**config.mk**
```make
export PLATFORM = asap7
export DESIGN_NAME = avm_gpio_initiator
export DESIGN_NICKNAME = d
export VERILOG_FILES = /design/src/rtl/avm_gpio_initiator.sv
export SDC_FILE = /design/constraint.sdc
export NUM_CORES = 1
export LEC_CHECK = 0
export ABC_AREA = 1
export BUFFER_PORTS_ARGS = -buffer_cell BUFx2_ASAP7_75t_R
export CORE_ASPECT_RATIO = 0.9
export CORE_MARGIN = 1.5
export CORE_UTILIZATION = 40
export CORNER = BC
export CTS_CLUSTER_DIAMETER = 20
export CTS_CLUSTER_SIZE = 14
export DETAILED_ROUTE_END_ITERATION = 12
export HOLD_SLACK_MARGIN = 15.0
export PLACE_DENSITY = 0.69
export SETUP_SLACK_MARGIN = 10.0
export SLEW_MARGIN = 25
export SYNTH_ARGS = -nofsm -noshare
export SYNTH_HDL_FRONTEND = slang
export SYNTH_SLANG_ARGS = --single-unit
export TNS_END_PERCENT = 20
```
**constraint.sdc**
```tcl
# times in ps, capacitances in fF
create_clock -name clk -period 180 [get_ports clk]
set_clock_uncertainty 20 [all_clocks]
set_input_delay 18 -clock clk [delete_from_list [all_inputs] [get_ports clk]]
set_output_delay 18 -clock clk [all_outputs]
set_load 5 [all_outputs]
```
**src/rtl/avm_gpio_initiator.sv**
```systemverilog
// ----------------------------------------------------------------------------
// avm_gpio_initiator
//
// Avalon-MM initiator for the PIO-style GPIO register slave of the pcmplay
// core. The slave has a data register at address 0 and a direction register
// at address 1, a fixed read latency and no waitrequest.
//
// Local control logic issues single read/write commands over a valid/ready
// handshake; read responses return as a one-cycle strobe with held data.
// When no command is in flight the block polls address 0 every
// POLL_INTERVAL cycles and reports pin toggles on a one-cycle change strobe.
//
// Ports:
//   clk, reset_n           clock, asynchronous active-low reset
//   cmd_valid/cmd_ready    command handshake (accepted when both high)
//   cmd_write              1 = write, 0 = read
//   cmd_address            target register
//   cmd_writedata          write data
//   rsp_valid              one-cycle read-response strobe
//   rsp_readdata           read data, held until the next response
//   pin_state              last polled value of address 0 (PIN_W LSBs)
//   pin_change             one-cycle strobe, new poll XOR previous poll
//   avm_*                  Avalon-MM initiator signals, all registered
// ----------------------------------------------------------------------------
module avm_gpio_initiator #(
    parameter int unsigned ADDR_W        = 2,
    parameter int unsigned DATA_W        = 32,
    parameter int unsigned PIN_W         = 2,
    parameter int unsigned READ_LATENCY  = 1,
    parameter int unsigned POLL_INTERVAL = 1024
) (
    input  logic              clk,
    input  logic              reset_n,

    input  logic              cmd_valid,
    output logic              cmd_ready,
    input  logic              cmd_write,
    input  logic [ADDR_W-1:0] cmd_address,
    input  logic [DATA_W-1:0] cmd_writedata,

    output logic              rsp_valid,
    output logic [DATA_W-1:0] rsp_readdata,

    output logic [PIN_W-1:0]  pin_state,
    output logic [PIN_W-1:0]  pin_change,

    output logic [ADDR_W-1:0] avm_address,
    output logic              avm_chipselect,
    output logic              avm_write_n,
    output logic [DATA_W-1:0] avm_writedata,
    input  logic [DATA_W-1:0] avm_readdata
);

    // READ_LATENCY is 1..4, so the wait counter only ever holds 0..3.
    localparam int unsigned LAT_W  = 2;
    localparam int unsigned POLL_W = (POLL_INTERVAL > 1) ? $clog2(POLL_INTERVAL) : 1;

    localparam logic [LAT_W-1:0]  LAT_LOAD  = LAT_W'(READ_LATENCY - 1);
    localparam logic [POLL_W-1:0] POLL_LAST = POLL_W'(POLL_INTERVAL - 1);

    typedef enum logic [2:0] {
        StIdle,
        StWrite,
        StReadAddr,
        StReadWait,
        StDone
    } state_e;

    state_e             state_q, state_d;
    logic               src_poll_q, src_poll_d;
    logic [LAT_W-1:0]   lat_cnt_q, lat_cnt_d;
    logic [POLL_W-1:0]  poll_cnt_q, poll_cnt_d;
    logic               poll_pending_q, poll_pending_d;
    logic               first_poll_q, first_poll_d;

    logic               cmd_ready_q, cmd_ready_d;
    logic               rsp_valid_q, rsp_valid_d;
    logic [DATA_W-1:0]  rsp_readdata_q, rsp_readdata_d;
    logic [PIN_W-1:0]   pin_state_q, pin_state_d;
    logic [PIN_W-1:0]   pin_change_q, pin_change_d;

    logic [ADDR_W-1:0]  avm_address_q, avm_address_d;
    logic               avm_chipselect_q, avm_chipselect_d;
    logic               avm_write_n_q, avm_write_n_d;
    logic [DATA_W-1:0]  avm_writedata_q, avm_writedata_d;

    logic               cmd_accept;

    // cmd_ready is registered and only ever high while sitting in IDLE.
    assign cmd_accept = cmd_valid && cmd_ready_q && (state_q == StIdle);

    // ------------------------------------------------------------------------
    // State register
    // ------------------------------------------------------------------------
    always_ff @(posedge clk or negedge reset_n) begin
        if (!reset_n) begin
            state_q          <= StIdle;
            src_poll_q       <= 1'b0;
            lat_cnt_q        <= '0;
            poll_cnt_q       <= '0;
            poll_pending_q   <= 1'b0;
            first_poll_q     <= 1'b1;
            cmd_ready_q      <= 1'b0;
            rsp_valid_q      <= 1'b0;
            rsp_readdata_q   <= '0;
            pin_state_q      <= '0;
            pin_change_q     <= '0;
            avm_address_q    <= '0;
            avm_chipselect_q <= 1'b0;
            avm_write_n_q    <= 1'b1;
            avm_writedata_q  <= '0;
        end else begin
            state_q          <= state_d;
            src_poll_q       <= src_poll_d;
            lat_cnt_q        <= lat_cnt_d;
            poll_cnt_q       <= poll_cnt_d;
            poll_pending_q   <= poll_pending_d;
            first_poll_q     <= first_poll_d;
            cmd_ready_q      <= cmd_ready_d;
            rsp_valid_q      <= rsp_valid_d;
            rsp_readdata_q   <= rsp_readdata_d;
            pin_state_q      <= pin_state_d;
            pin_change_q     <= pin_change_d;
            avm_address_q    <= avm_address_d;
            avm_chipselect_q <= avm_chipselect_d;
            avm_write_n_q    <= avm_write_n_d;
            avm_writedata_q  <= avm_writedata_d;
        end
    end

    // ------------------------------------------------------------------------
    // Next-state logic
    // ------------------------------------------------------------------------
    always_comb begin
        state_d         = state_q;
        src_poll_d      = src_poll_q;
        lat_cnt_d       = lat_cnt_q;
        poll_cnt_d      = poll_cnt_q;
        poll_pending_d  = poll_pending_q;
        first_poll_d    = first_poll_q;
        rsp_valid_d     = 1'b0;
        rsp_readdata_d  = rsp_readdata_q;
        pin_state_d     = pin_state_q;
        pin_change_d    = '0;
        avm_address_d   = avm_address_q;
        avm_writedata_d = avm_writedata_q;

        // Poll timer free-runs in every state. A wrap while a poll is already
        // pending just re-asserts the same flag, so polls never queue up.
        if (POLL_INTERVAL > 0) begin
            if (poll_cnt_q == POLL_LAST) begin
                poll_cnt_d     = '0;
                poll_pending_d = 1'b1;
            end else begin
                poll_cnt_d = poll_cnt_q + 1'b1;
            end
        end

        case (state_q)
            StIdle: begin
                // A command always beats a pending poll; the poll waits for
                // the next IDLE cycle.
                if (cmd_accept) begin
                    avm_address_d = cmd_address;
                    src_poll_d    = 1'b0;
                    if (cmd_write) begin
                        avm_writedata_d = cmd_writedata;
                        state_d         = StWrite;
                    end else begin
                        state_d = StReadAddr;
                    end
                end else if (poll_pending_q) begin
                    avm_address_d = '0;
                    src_poll_d    = 1'b1;
                    // Launching clears the flag, even against a same-cycle
                    // wrap, so one expiry yields exactly one poll.
                    poll_pending_d = 1'b0;
                    state_d        = StReadAddr;
                end
            end

            StWrite: begin
                state_d = StDone;
            end

            StReadAddr: begin
                lat_cnt_d = LAT_LOAD;
                state_d   = StReadWait;
            end

            StReadWait: begin
                // Counter hits 0 on the READ_LATENCY-th edge after the slave
                // saw the address phase: readdata is valid right now.
                if (lat_cnt_q == '0) begin
                    if (src_poll_q) begin
                        pin_state_d = avm_readdata[PIN_W-1:0];
                        if (first_poll_q) begin
                            first_poll_d = 1'b0;
                        end else begin
                            pin_change_d = avm_readdata[PIN_W-1:0] ^ pin_state_q;
                        end
                    end else begin
                        rsp_valid_d    = 1'b1;
                        rsp_readdata_d = avm_readdata;
                    end
                    state_d = StDone;
                end else begin
                    lat_cnt_d = lat_cnt_q - 1'b1;
                end
            end

            StDone: begin
                state_d = StIdle;
            end

            default: begin
                state_d = StIdle;
            end
        endcase

        // Outputs are registered from the upcoming state so they line up
        // with the state they belong to.
        cmd_ready_d      = (state_d == StIdle);
        avm_chipselect_d = (state_d == StWrite) || (state_d == StReadAddr);
        avm_write_n_d    = (state_d != StWrite);
    end

    assign cmd_ready      = cmd_ready_q;
    assign rsp_valid      = rsp_valid_q;
    assign rsp_readdata   = rsp_readdata_q;
    assign pin_state      = pin_state_q;
    assign pin_change     = pin_change_q;
    assign avm_address    = avm_address_q;
    assign avm_chipselect = avm_chipselect_q;
    assign avm_write_n    = avm_write_n_q;
    assign avm_writedata  = avm_writedata_q;

endmodule

```
==> results by group, run 1 <==
Die
  – Die Span X: approximately 16 microns
  – DIE HEIGHT: 15.0 microns
  – Number of top-level pins: ~140
  – Die area: 247 sq um
  – Effective utilization at floorplan: 40.7%
  – Core ar.: 158 sq um
  – Site Rows: 44

Clocking
  – Clock tree from TritonCTS: built
  – H-tree level count: 3
  – Clock edge transition at the registers on the reported setup and hold paths: 22 ps
  – CTS Buf Count: 9
  – Worst-skew pair later-pin latency: 49 ps
  – Number of sinks handled by clock tree synthesis: 92
  – Deepest clock path buffer count: 2
  – Buffer type at the clock tree root: BUFx4_ASAP7_75t_R

Power
  – Clock group share of total power: 12.0%
  – Portion of total power attributed to sequential cells: 30.3%
  – Fraction of power spent switching nets: 44.2%
  – Comb pwr share: 57.7%
  – Post-layout total power: 4.27 mW
  – Pleak: just under 60 nW
  – Worst vdd ir: 11,400 uV
  – Cell Int Power: between 2 and 2.5 mW
  – Net switching component of the power: 1.88 mW
  – Power per cell area: ~38,000 nW/um^2

Drt
  – Drc violations: 0
  – Routed wire length: between 1.5 and 2 mm
  – Count of vias placed by the detailed router: 6,251
  – Routed via count divided by cell count: 5.39
  – 1st-iter DRT viols: 120
  – Length of the first detailed-routing pass in iterations: 4
  – Average wire per standard cell: 1.67 microns
  – Antenna-violating nets left: 0

Placement
  – Placement Cell Area: between 80 and 90 sq um
  – Placed wire-length estimate: 992 microns
  – Dpl cells: 776
  – RD Place Congestion: 0.554
  – Number of port buffers: 143

Synth
  – Ys Warns: 1
  – Number of distinct standard cells referenced by the synthesized netlist: 27
  – Seq/Total Area, Yosys: 54.0%
  – Adder and majority cell fraction of the synthesized area: 0%
  – Synthesized-area fraction occupied by and/or/nand/nor cells: about 15%
  – Combinational family with the most area after synthesis: simple AND/OR/NAND/NOR gates
  – Mapped Avg Cell Area: 0.145 sq um
  – Gate count after technology mapping: roughly 450
  – Post-synthesis instance area: 64.5 sq um
  – Synthesized flop and latch total: 92
  – Xor/xnor share of the synthesized area: 2.24%
  – Compound-Gate Fraction of Synth Area: 14.0%

Global route
  – Global-route wire length before repair: between 2 and 2.5 mm
  – Vias in the first global route: between 5,000 and 6,000
  – Overflow after GRT: 0
  – Gr usage total: 7.64%
  – Largest net degree at the start of global routing: 33

Worst setup path
  – CP Launch Type: flip-flop
  – Length in cells of the worst reg-to-reg path: 7
  – Critical Path Source: state_q[2]
  – Termination of the worst setup path: avm_writedata[10]
  – Slowest CP cell: DFFASRHQNx1_ASAP7_75t_R
  – Crit path kind: flip-flop to flip-flop
  – Cell-by-cell trace of the critical path: BUFx3 > AND3x2 > AND2x4 > NAND2x2 > BUFx10 > NAND2x1 > OAI21x1
  – Worst endpoint required time: 206 ps
  – Critical register-to-register path endpoint: avm_writedata[10]
  – Worst path max stage delay: 48 ps
  – Reg-to-Reg Start: state_q[2]
  – Arr. time, crit path: 222 ps
  – Top fanout value on the critical path: 24
  – Register-to-register path setup slack: -17 ps
  – Critical Path Sink Type: flip-flop

STA
  – Pins Over Slew Limit: 0
  – RSZ-0062 raised after global routing: yes
  – Final count of negative-setup-slack endpoints: 65
  – Smallest hold slack: -5.37 ps
  – Accumulated negative setup slack: -587 ps
  – Final Hold Viols: 6
  – Achievable clock frequency: 5090 MHz
  – Post-layout min period: 197 ps
  – Part of the cycle the worst path needs: 109%
  – Fin worst setup slack: -16.7 ps
  – Worst slew pin tran: roughly 74 ps
  – Max transition margin: 76.9%

Final layout
  – Post-layout net count: between 1,000 and 1,500
  – Most frequent cells in the layout: BUFx2_ASAP7_75t_R (486), INVx1_ASAP7_75t_R (145), DFFASRHQNx1_ASAP7_75t_R (92), TIEHIx1_ASAP7_75t_R (92), OAI21x1_ASAP7_75t_R (68)
  – Proportion of layout cells with a drive suffix above 1: 56.3%
  – Leading cell type in the layout, fill and taps excluded: BUFx2_ASAP7_75t_R
  – Growth of design area from synthesis to finish: 74.7%
  – Antenna Diode Count: 0
  – Final std cell area, no fill: 113 sq um
  – Final non-filler cell total: 1,159

Min path
  – Class of the tightest hold or removal check: input port to flip-flop
  – Start point of the worst min-delay path: cmd_writedata[15]

Outcome
  – Failing checks: hold timing, setup timing
  – Outcome: finished with violations

Job
  – Reported max-cap violation count: 0
[state kept, by name (all words and copies together), names as in the netlist, 2 cells and up]
signal	flops
avm_address	2
avm_writedata	32
lat_cnt_q	2
pin_change	2
pin_state	2
poll_cnt_q	10
rsp_readdata	32
state_q	3
[worst min-delay path by stage]
| stage | to | slack, ps | cells past startpoint |
|---|---|---|---|
| floorplan | avm_write_n | -28 | 0 |
| global placement | rsp_readdata[26] | 3 | 1 |
| detailed placement | rsp_readdata[26] | 3 | 1 |
| CTS | rsp_readdata[3] | -42 | 3 |
| global route | rsp_readdata[25] | -7 | 6 |
| finish | avm_writedata[15] | -5 | 6 |
[repair_timing]
action | 4_1_cts | 5_1_grt
hold buffers | 162 | 194
resized for setup | 19 | 30
setup buffers | 5 | 1
endpoints found under the setup margin | 75 | 98
pin swaps | 10 | 6
hold endpoints to repair | 169 | 77
gates cloned | 5 | 1
[final cells by class]
cell class	count	area, sq um
clock inverters	3	0.306
clock buffers	13	1.63
flip-flops and latches	92	34.9
multi-input cells	189	21.4
tie cells	92	4.02
inverters	149	6.58
well taps	88	2.57
repair buffers	533	41.4
fillers	583	45.7
[critical path: cells and delay by family (launching register included)]
kind            cells  cell delay (ps)
compound gates      1               10
flops               1               48
simple gates        4               64
buf+inv             2               39
[power groups by stage]
stage               sequential, mW  clock (mW)  combinational (mW)
floorplan                     1.30           0                1.58
global placement              1.31           0                2.07
detailed placement            1.31           0                2.09
CTS                           1.29       0.516                2.25
global route                  1.31       0.535                2.55
finish                        1.29       0.510                2.46
[cell usage after synthesis (all sizes together)]
cell type    n  area share, %
XNOR2        5            1.2
DFFASRHQN   92             54
AOI21        2           0.36
TIEHI        1          0.068
XOR2         4           0.99
BUF         14            4.1
INV        149             10
NOR2         9            1.3
AND4         2           0.32
OA21         1           0.16
OA211        1           0.18
AND3         3           0.61
AND2         8            1.2
AO22         1           0.20
AO21         6           0.81
NAND2       77             12
NAND3        1           0.25
OAI21       68             12
NOR3         1           0.25
[layer usage]
metal | vias up | GRT usage (%) | wire (microns)
M1 | 2414 | - | -
M7 | - | 0 | 0
M5 | 2 | 2.97 | 93
M2 | 3295 | 15.3 | 563
M6 | 0 | 0 | 0
M4 | 92 | 2.66 | 208
M3 | 448 | 16.3 | 1060
[cell families after synthesis]
group           after synthesis
xor+xnor                      9
buf+inv                     163
other cells                   1
simple gates                101
compound gates               79
flops                        92
[through the flow]
| step | hold WS (ps) | worst slack, ps | utilization, % |
|---|---|---|---|
| after global placement | 2.69 | -6.48 | 51.5 |
| after floorplan | -27.8 | -6.15 | - |
| final | -5.37 | -16.7 | 71.1 |
| after detailed placement | 2.53 | -8.35 | 51.5 |
| after global routing | -7.31 | -18.8 | 71.1 |
| after CTS | -42.3 | -11.5 | 61.6 |
No activity file was read; power rests on OpenSTA's default activity.
==> run 2, diff against run 1 <==
--- a/config.mk
+++ b/config.mk
@@ -15,7 +15,7 @@
 export CTS_CLUSTER_SIZE = 14
 export DETAILED_ROUTE_END_ITERATION = 12
 export HOLD_SLACK_MARGIN = 15.0
-export PLACE_DENSITY = 0.69
+export PLACE_DENSITY = 0.72
 export SETUP_SLACK_MARGIN = 10.0
 export SLEW_MARGIN = 25
 export SYNTH_ARGS = -nofsm -noshare
==> run 2 against run 1 <==
- the run ends with setup timing unresolved
- sequential share of layout area about the same
- register-to-register slack better by 4 ps
- count of clock-buffer cells in the layout down 1
- cell area about the same
- sequential power is essentially flat
- total power fell by 1.9%
- wire length is 6.5% higher
- worst setup slack better by 4.4 ps
- global-route usage barely moved
- cell count grew 0.52%
- first-iteration DRC count rose by 22%
- critical endpoint is now rsp_readdata[29]
- largest power group unchanged
==> results by group, run 2 (synthesis results as in run 1) <==
Final layout
  – Leading cell type in the layout, fill and taps excluded: BUFx2_ASAP7_75t_R (unchanged)
  – Proportion of layout cells with a drive suffix above 1: 55.9% (was 56.3%)
  – Layout Utilization: 71.1% (about the same)
  – Antenna Diode Count: 0 (unchanged)
  – Post-layout net count: 1,142 (was 1,136)
  – Growth of design area from synthesis to finish: 74.6% (was 74.7%)
  – Most frequent cells in the layout: BUFx2_ASAP7_75t_R (488), INVx1_ASAP7_75t_R (143), DFFASRHQNx1_ASAP7_75t_R (92), TIEHIx1_ASAP7_75t_R (92), OAI21x1_ASAP7_75t_R (68) (was BUFx2_ASAP7_75t_R (486), INVx1_ASAP7_75t_R (145), DFFASRHQNx1_ASAP7_75t_R (92), TIEHIx1_ASAP7_75t_R (92), OAI21x1_ASAP7_75t_R (68))

Placement
  – Number of port buffers: 143 (unchanged)
  – Placed wire-length estimate: 1.01 mm (was 992 microns)
  – RD Place Congestion: 0.556 (was 0.554)
  – Worst setup timing slack at the placement stage: -7.16 ps (was -8.35 ps)

STA
  – Pins Over Slew Limit: 0 (unchanged)
  – Final count of negative-setup-slack endpoints: 68 (was 65)
  – Post-layout min period: 192 ps (was 197 ps)
  – Fin worst setup slack: -12.2 ps (was -16.7 ps)
  – Max transition margin: 74.7% (was 76.9%)
  – Part of the cycle the worst path needs: 107% (was 109%)
  – Achievable clock frequency: 5200 MHz (was 5090 MHz)
  – RSZ-0062 raised after global routing: yes (unchanged)
  – Worst slew pin tran: 80.9 ps (was 73.8 ps)
  – Final Hold Viols: 0 (was 6)

Min path
  – Class of the tightest hold or removal check: input port to flip-flop (unchanged)
  – Start point of the worst min-delay path: avm_readdata[21] (was cmd_writedata[15])
  – Hold endpoint: rsp_readdata[21] (was avm_writedata[15])
  – Hold Path Cell Cnt: 8 (was 6)

Clocking
  – Clock tree from TritonCTS: built (unchanged)
  – Number of sinks handled by clock tree synthesis: 92 (unchanged)
  – Deepest clock path buffer count: 2 (unchanged)
  – H-tree level count: 3 (unchanged)
  – CTS Buf Count: 9 (unchanged)
  – Worst-skew pair later-pin latency: 49 ps (about the same)
  – Clock edge transition at the registers on the reported setup and hold paths: 22 ps (about the same)
  – Buffer type at the clock tree root: BUFx4_ASAP7_75t_R (unchanged)

Worst setup path
  – Length in cells of the worst reg-to-reg path: 8 (was 7)
  – Top fanout value on the critical path: 9 (was 24)
  – Critical register-to-register path endpoint: rsp_readdata[29] (was avm_writedata[10])
  – Worst path bufs/invs: 3 (was 2)
  – Critical Path Source: state_q[2] (unchanged)
  – Register-to-register path setup slack: -12 ps (was -17 ps)
  – Worst endpoint required time: 194 ps (was 206 ps)
  – Largest delay share family, worst path: simple AND/OR/NAND/NOR gates (unchanged)
  – Critical Path Sink Type: flip-flop (unchanged)
  – Crit path kind: flip-flop to flip-flop (unchanged)
  – Slowest CP cell: DFFASRHQNx1_ASAP7_75t_R (unchanged)
  – Reg-to-Reg Start: state_q[2] (unchanged)
  – Cell-by-cell trace of the critical path: INVx2 > NOR2x2 > AND3x4 > NAND2x2 > BUFx6f > BUFx12f > NAND2x1 > OAI21x1 (was BUFx3 > AND3x2 > AND2x4 > NAND2x2 > BUFx10 > NAND2x1 > OAI21x1)
  – Worst path max stage delay: 48 ps (about the same)
  – Arr. time, crit path: 207 ps (was 222 ps)
  – CP Launch Type: flip-flop (unchanged)
  – Critical path depth: 8 (was 7)

Power
  – Cell Int Power: 2.30 mW (was 2.38 mW)
  – Pleak: 58.9 nW (was 59.3 nW)
  – Portion of total power attributed to sequential cells: 31.1% (was 30.3%)
  – Power per cell area: 37,200 nW/um^2 (was 37,800 nW/um^2)
  – Worst vdd ir: 10,300 uV (was 11,400 uV)
  – Clock group share of total power: 11.1% (was 12.0%)
  – Comb pwr share: 57.8% (was 57.7%)
  – Fraction of power spent switching nets: 45.0% (was 44.2%)
  – Net switching component of the power: 1.88 mW (about the same)

Drt
  – Routed via count divided by cell count: 5.48 (was 5.39)
  – Antenna-violating nets left: 0 (unchanged)
  – Length of the first detailed-routing pass in iterations: 4 (unchanged)
  – Drc violations: 0 (unchanged)
  – 1st-iter DRT viols: 146 (was 120)
  – Average wire per standard cell: 1.76 microns (was 1.67 microns)
  – Count of vias placed by the detailed router: 6,382 (was 6,251)
  – Routed wire length: 2.06 mm (was 1.93 mm)

Die
  – Number of top-level pins: 144 (unchanged)
  – Site Rows: 44 (unchanged)
  – DIE HEIGHT: 15.0 microns (unchanged)
  – Die Span X: 16.4 microns (unchanged)
  – Effective utilization at floorplan: 40.7% (unchanged)
  – Core ar.: 158 sq um (unchanged)
  – Die area: 247 sq um (unchanged)

Outcome
  – Outcome: finished with violations (unchanged)
  – Failing checks: setup timing (was hold timing, setup timing)

Global route
  – Largest net degree at the start of global routing: 23 (was 33)
  – Gr usage total: 7.67% (was 7.64%)
  – Global-route wire length before repair: 2.47 mm (was 2.43 mm)
  – Overflow after GRT: 0 (unchanged)
  – Vias in the first global route: 5,279 (was 5,095)

Job
  – Reported max-cap violation count: 0 (unchanged)
[run 2: changes by cell type in the layout (fill, tap and decap cells not counted), moves of 4 or more]
cell	delta
NAND2x1_ASAP7_75t_R	+9
BUFx6f_ASAP7_75t_R	+8
NAND2x2_ASAP7_75t_R	-7
BUFx3_ASAP7_75t_R	-4
[run 2: worst reg2reg max path: cells and delay by family (launching register included)]
kind	cells	stage delay (ps)
and+or+nand+nor	4	57
DFF	1	48
AOI/OAI and AO/OA	1	6
buffers and inverters	3	47
[run 2: repair_timing]
action                                  in CTS  in global routing
resized for setup                           24                 24
endpoints found under the hold margin      169                 95
pin swaps                                   15                 10
endpoints found under the setup margin      78                 91
setup buffers                                0                  4
gates cloned                                 9                  2
hold buffers                               164                188
[run 2: worst max path at each step]
stage	slack [ps]	endpoint
finish	-12	rsp_readdata[29]
global route	-17	rsp_readdata[29]
CTS	-9	avm_writedata[19]
detailed placement	-7	avm_writedata[19]
global placement	-5	avm_writedata[19]
floorplan	-6	avm_writedata[0]
[run 2: per-stage QoR]
stage               cells  total power, mW  setup TNS (ps)  hold slack (ps)  cell area, sq um
finish               1165             4.19            -603             17.2               113
CTS                   971             3.99            -436            -42.4              97.6
global placement      782             3.38            -143             10.9              81.9
global route         1165             4.32            -899             15.5               113
detailed placement    782             3.41            -198             11.3              81.9
floorplan             536             2.88            -297            -27.8              68.5
[run 2: layout make-up]
type | instances | area (sq um)
Multi-Input combinational cell | 191 | 21.1
Fill cell | 613 | 45.8
Clock buffer | 12 | 1.34
Tap cell | 88 | 2.57
Tie cell | 92 | 4.02
Inverter | 149 | 6.60
Clock inverter | 4 | 0.583
Timing Repair Buffer | 537 | 41.5
Sequential cell | 92 | 34.9
[run 2: metal layers]
layer	wire [microns]	global-route usage (%)	share of wire, %	vias up
M1	-	-	-	2428
M3	1130	15.9	55	480
M6	0	0	0	0
M5	105	3.13	5.1	2
M4	222	2.71	11	104
M2	596	15.7	29	3368
M7	0	0	0	-
[run 2: power by group through the flow]
stage                     Combinational (mW)  Clock (mW)  Sequential (mW)
after floorplan                         1.58           0             1.30
after global placement                  2.08           0             1.31
after detailed placement                2.10           0             1.31
after CTS                               2.23       0.474             1.29
after global routing                    2.51       0.491             1.32
final                                   2.42       0.466             1.30
==> run 3, diff against run 2 <==
--- a/config.mk
+++ b/config.mk
@@ -7,8 +7,8 @@
 export LEC_CHECK = 0
 export ABC_AREA = 1
 export BUFFER_PORTS_ARGS = -buffer_cell BUFx2_ASAP7_75t_R
-export CORE_ASPECT_RATIO = 0.9
-export CORE_MARGIN = 1.5
+export CORE_ASPECT_RATIO = 1.2
+export CORE_MARGIN = 1
 export CORE_UTILIZATION = 40
 export CORNER = BC
 export CTS_CLUSTER_DIAMETER = 20
==> run 3 against run 2 <==
- the flow still finishes with violations (setup timing)
- die area down 12%
- via count is 0.63% higher
- sequential share of layout area decreased by 0.31 points
- global-route usage grew 1.2 points
- utilization rose by 0.42 points
- total power increased by 1.8%
- critical path type unchanged
- largest power group unchanged
==> results by group, run 3 (synthesis results as in run 1) <==
Worst setup path
  – Worst endpoint required time: 195 ps (was 194 ps)
  – Critical Path Sink Type: flip-flop (unchanged)
  – Crit path top cell by count: NAND2x2_ASAP7_75t_R
  – Critical path depth: 7 (was 8)
  – Top fanout value on the critical path: 8 (was 9)
  – Termination of the worst setup path: rsp_readdata[3] (was rsp_readdata[29])
  – Worst path bufs/invs: 2 (was 3)
  – Crit path kind: flip-flop to flip-flop (unchanged)
  – CP Launch Type: flip-flop (unchanged)
  – Reg-to-Reg Start: state_q[1] (was state_q[2])
  – Worst path max stage delay: 46 ps (was 48 ps)
  – Critical register-to-register path endpoint: rsp_readdata[3] (was rsp_readdata[29])
  – Register-to-register path setup slack: -13 ps (was -12 ps)
  – Critical Path Source: state_q[1] (was state_q[2])
  – Length in cells of the worst reg-to-reg path: 7 (was 8)
  – Largest delay share family, worst path: simple AND/OR/NAND/NOR gates (unchanged)
  – Slowest CP cell: DFFASRHQNx1_ASAP7_75t_R (unchanged)
  – Arr. time, crit path: 209 ps (was 207 ps)
  – Cell-by-cell trace of the critical path: BUFx3 > NOR2x2 > AND3x4 > NAND2x2 > BUFx6f > NAND2x2 > OAI21x1 (was INVx2 > NOR2x2 > AND3x4 > NAND2x2 > BUFx6f > BUFx12f > NAND2x1 > OAI21x1)

Min path
  – Start point of the worst min-delay path: avm_readdata[29] (was avm_readdata[21])
  – Class of the tightest hold or removal check: input port to flip-flop (unchanged)

Clocking
  – CTS Buf Count: 9 (unchanged)
  – Number of sinks handled by clock tree synthesis: 92 (unchanged)
  – Worst-skew pair later-pin latency: 49 ps (about the same)
  – Buffer type at the clock tree root: BUFx4_ASAP7_75t_R (unchanged)
  – H-tree level count: 3 (unchanged)
  – Clock edge transition at the registers on the reported setup and hold paths: 21 ps (was 22 ps)
  – Deepest clock path buffer count: 2 (unchanged)
  – Clock tree from TritonCTS: built (unchanged)

STA
  – Post-layout min period: 193 ps (was 192 ps)
  – Final Hold Viols: 0 (unchanged)
  – RSZ-0062 raised after global routing: yes (unchanged)
  – Worst slew pin tran: 73.7 ps (was 80.9 ps)
  – Max transition margin: 77.0% (was 74.7%)
  – Fin worst setup slack: -13.1 ps (was -12.2 ps)
  – Accumulated negative setup slack: -466 ps (was -603 ps)
  – Achievable clock frequency: 5180 MHz (was 5200 MHz)
  – Pins Over Slew Limit: 0 (unchanged)
  – Part of the cycle the worst path needs: 107% (about the same)
  – Final count of negative-setup-slack endpoints: 63 (was 68)

Global route
  – Largest net degree at the start of global routing: 31 (was 23)
  – Vias in the first global route: 5,504 (was 5,279)
  – Gr usage total: 8.91% (was 7.67%)
  – Overflow after GRT: 0 (unchanged)
  – Global-route wire length before repair: 2.47 mm (about the same)

Die
  – Core ar.: 159 sq um (was 158 sq um)
  – Die area: 216 sq um (was 247 sq um)
  – Die Span X: 13.6 microns (was 16.4 microns)
  – Number of top-level pins: 144 (unchanged)
  – Site Rows: 51 (was 44)
  – Effective utilization at floorplan: 40.6% (was 40.7%)
  – DIE HEIGHT: 15.9 microns (was 15.0 microns)

Drt
  – 1st-iter DRT viols: 97 (was 146)
  – Length of the first detailed-routing pass in iterations: 4 (unchanged)
  – Routed wire length: 2.00 mm (was 2.06 mm)
  – Average wire per standard cell: 1.69 microns (was 1.76 microns)
  – Drc violations: 0 (unchanged)
  – Antenna-violating nets left: 0 (unchanged)
  – Count of vias placed by the detailed router: 6,422 (was 6,382)
  – Routed via count divided by cell count: 5.41 (was 5.48)

Outcome
  – Outcome: finished with violations (unchanged)
  – Failing checks: setup timing (unchanged)

Final layout
  – Growth of design area from synthesis to finish: 76.4% (was 74.6%)
  – Leading cell type in the layout, fill and taps excluded: BUFx2_ASAP7_75t_R (unchanged)
  – Final non-filler cell total: 1,186 (was 1,165)
  – Proportion of layout cells with a drive suffix above 1: 57.5% (was 55.9%)
  – Antenna Diode Count: 0 (unchanged)
  – Post-layout net count: 1,149 (was 1,142)
  – Most frequent cells in the layout: BUFx2_ASAP7_75t_R (491), INVx1_ASAP7_75t_R (145), DFFASRHQNx1_ASAP7_75t_R (92), TIEHIx1_ASAP7_75t_R (92), OAI21x1_ASAP7_75t_R (68) (was BUFx2_ASAP7_75t_R (488), INVx1_ASAP7_75t_R (143), DFFASRHQNx1_ASAP7_75t_R (92), TIEHIx1_ASAP7_75t_R (92), OAI21x1_ASAP7_75t_R (68))
  – Final std cell area, no fill: 114 sq um (was 113 sq um)

Placement
  – Placement Cell Area: 82.3 sq um (was 81.9 sq um)
  – Number of port buffers: 143 (unchanged)
  – RD Place Congestion: 0.549 (was 0.556)
  – Dpl cells: 795 (was 782)
  – Placed wire-length estimate: 984 microns (was 1.01 mm)

Power
  – Power per cell area: 37,400 nW/um^2 (was 37,200 nW/um^2)
  – Worst vdd ir: 8790 uV (was 10,300 uV)
  – Pleak: 58.8 nW (was 58.9 nW)

Job
  – Reported max-cap violation count: 0 (unchanged)
==> run 3: what timing repair did <==
item                                    in CTS  in global routing
gates cloned                                10                  0
setup buffers                                8                  1
pin swaps                                   28                 19
hold buffers                               168                188
endpoints found under the setup margin      75                114
gates resized for setup                     39                 14
endpoints found under the hold margin      169                169
==> run 3: metrics by stage <==
step | setup WS, ps | utilization (%) | power (mW) | hold WS [ps]
6_report | -13.1 | 71.5 | 4.26 | 16.3
5_1_grt | -17.8 | 71.5 | 4.39 | 15.2
4_1_cts | -10.4 | 62.6 | 4.09 | -42.0
3_5_place_dp | -16.8 | 51.7 | 3.39 | 11.3
3_3_place_gp | -14.3 | 51.7 | 3.36 | 10.9
2_1_floorplan | -6.15 | - | 2.88 | -27.8
==> run 3: routing by layer <==
layer	vias to the layer above	wire [microns]	track usage [%]
M1	2442	-	-
M4	105	205	3.97
M5	0	91	2.70
M6	0	0	0
M7	-	0	0
M3	458	1130	19.4
M2	3417	579	17.4
==> run 3: cell type report <==
| type | count | area (sq um) |
|---|---|---|
| Clock inverter | 4 | 0.350 |
| Timing Repair Buffer | 544 | 41.5 |
| Clock buffer | 12 | 1.46 |
| Tie cell | 92 | 4.02 |
| Multi-Input combinational cell | 191 | 22.1 |
| Tap cell | 102 | 2.97 |
| Sequential cell | 92 | 34.9 |
| Inverter | 149 | 6.58 |
| Fill cell | 545 | 45.3 |
==> run 3: power breakdown <==
group          internal, mW  leakage [nW]  switching [mW]  total (mW)
registers              1.17          10.4           0.122        1.30
clock network         0.216          1.45           0.274       0.490
logic                 0.948          47.0            1.53        2.48
==> run 3: worst min-delay path by stage <==
stage | end | depth (start not counted) | slack (ps)
2_1_floorplan | avm_write_n | 0 | -28
3_3_place_gp | avm_writedata[20] | 3 | 11
3_5_place_dp | avm_writedata[20] | 3 | 11
4_1_cts | rsp_readdata[21] | 3 | -42
5_1_grt | rsp_readdata[29] | 8 | 15
6_report | rsp_readdata[29] | 8 | 16
==> run 3: worst reg2reg max path: stages, from the launching register on <==
cell	delay, ps
DFFASRHQNx1_ASAP7_75t_R	46
BUFx3_ASAP7_75t_R	18
NOR2x2_ASAP7_75t_R	9
AND3x4_ASAP7_75t_R	20
NAND2x2_ASAP7_75t_R	25
BUFx6f_ASAP7_75t_R	26
NAND2x2_ASAP7_75t_R	10
OAI21x1_ASAP7_75t_R	7
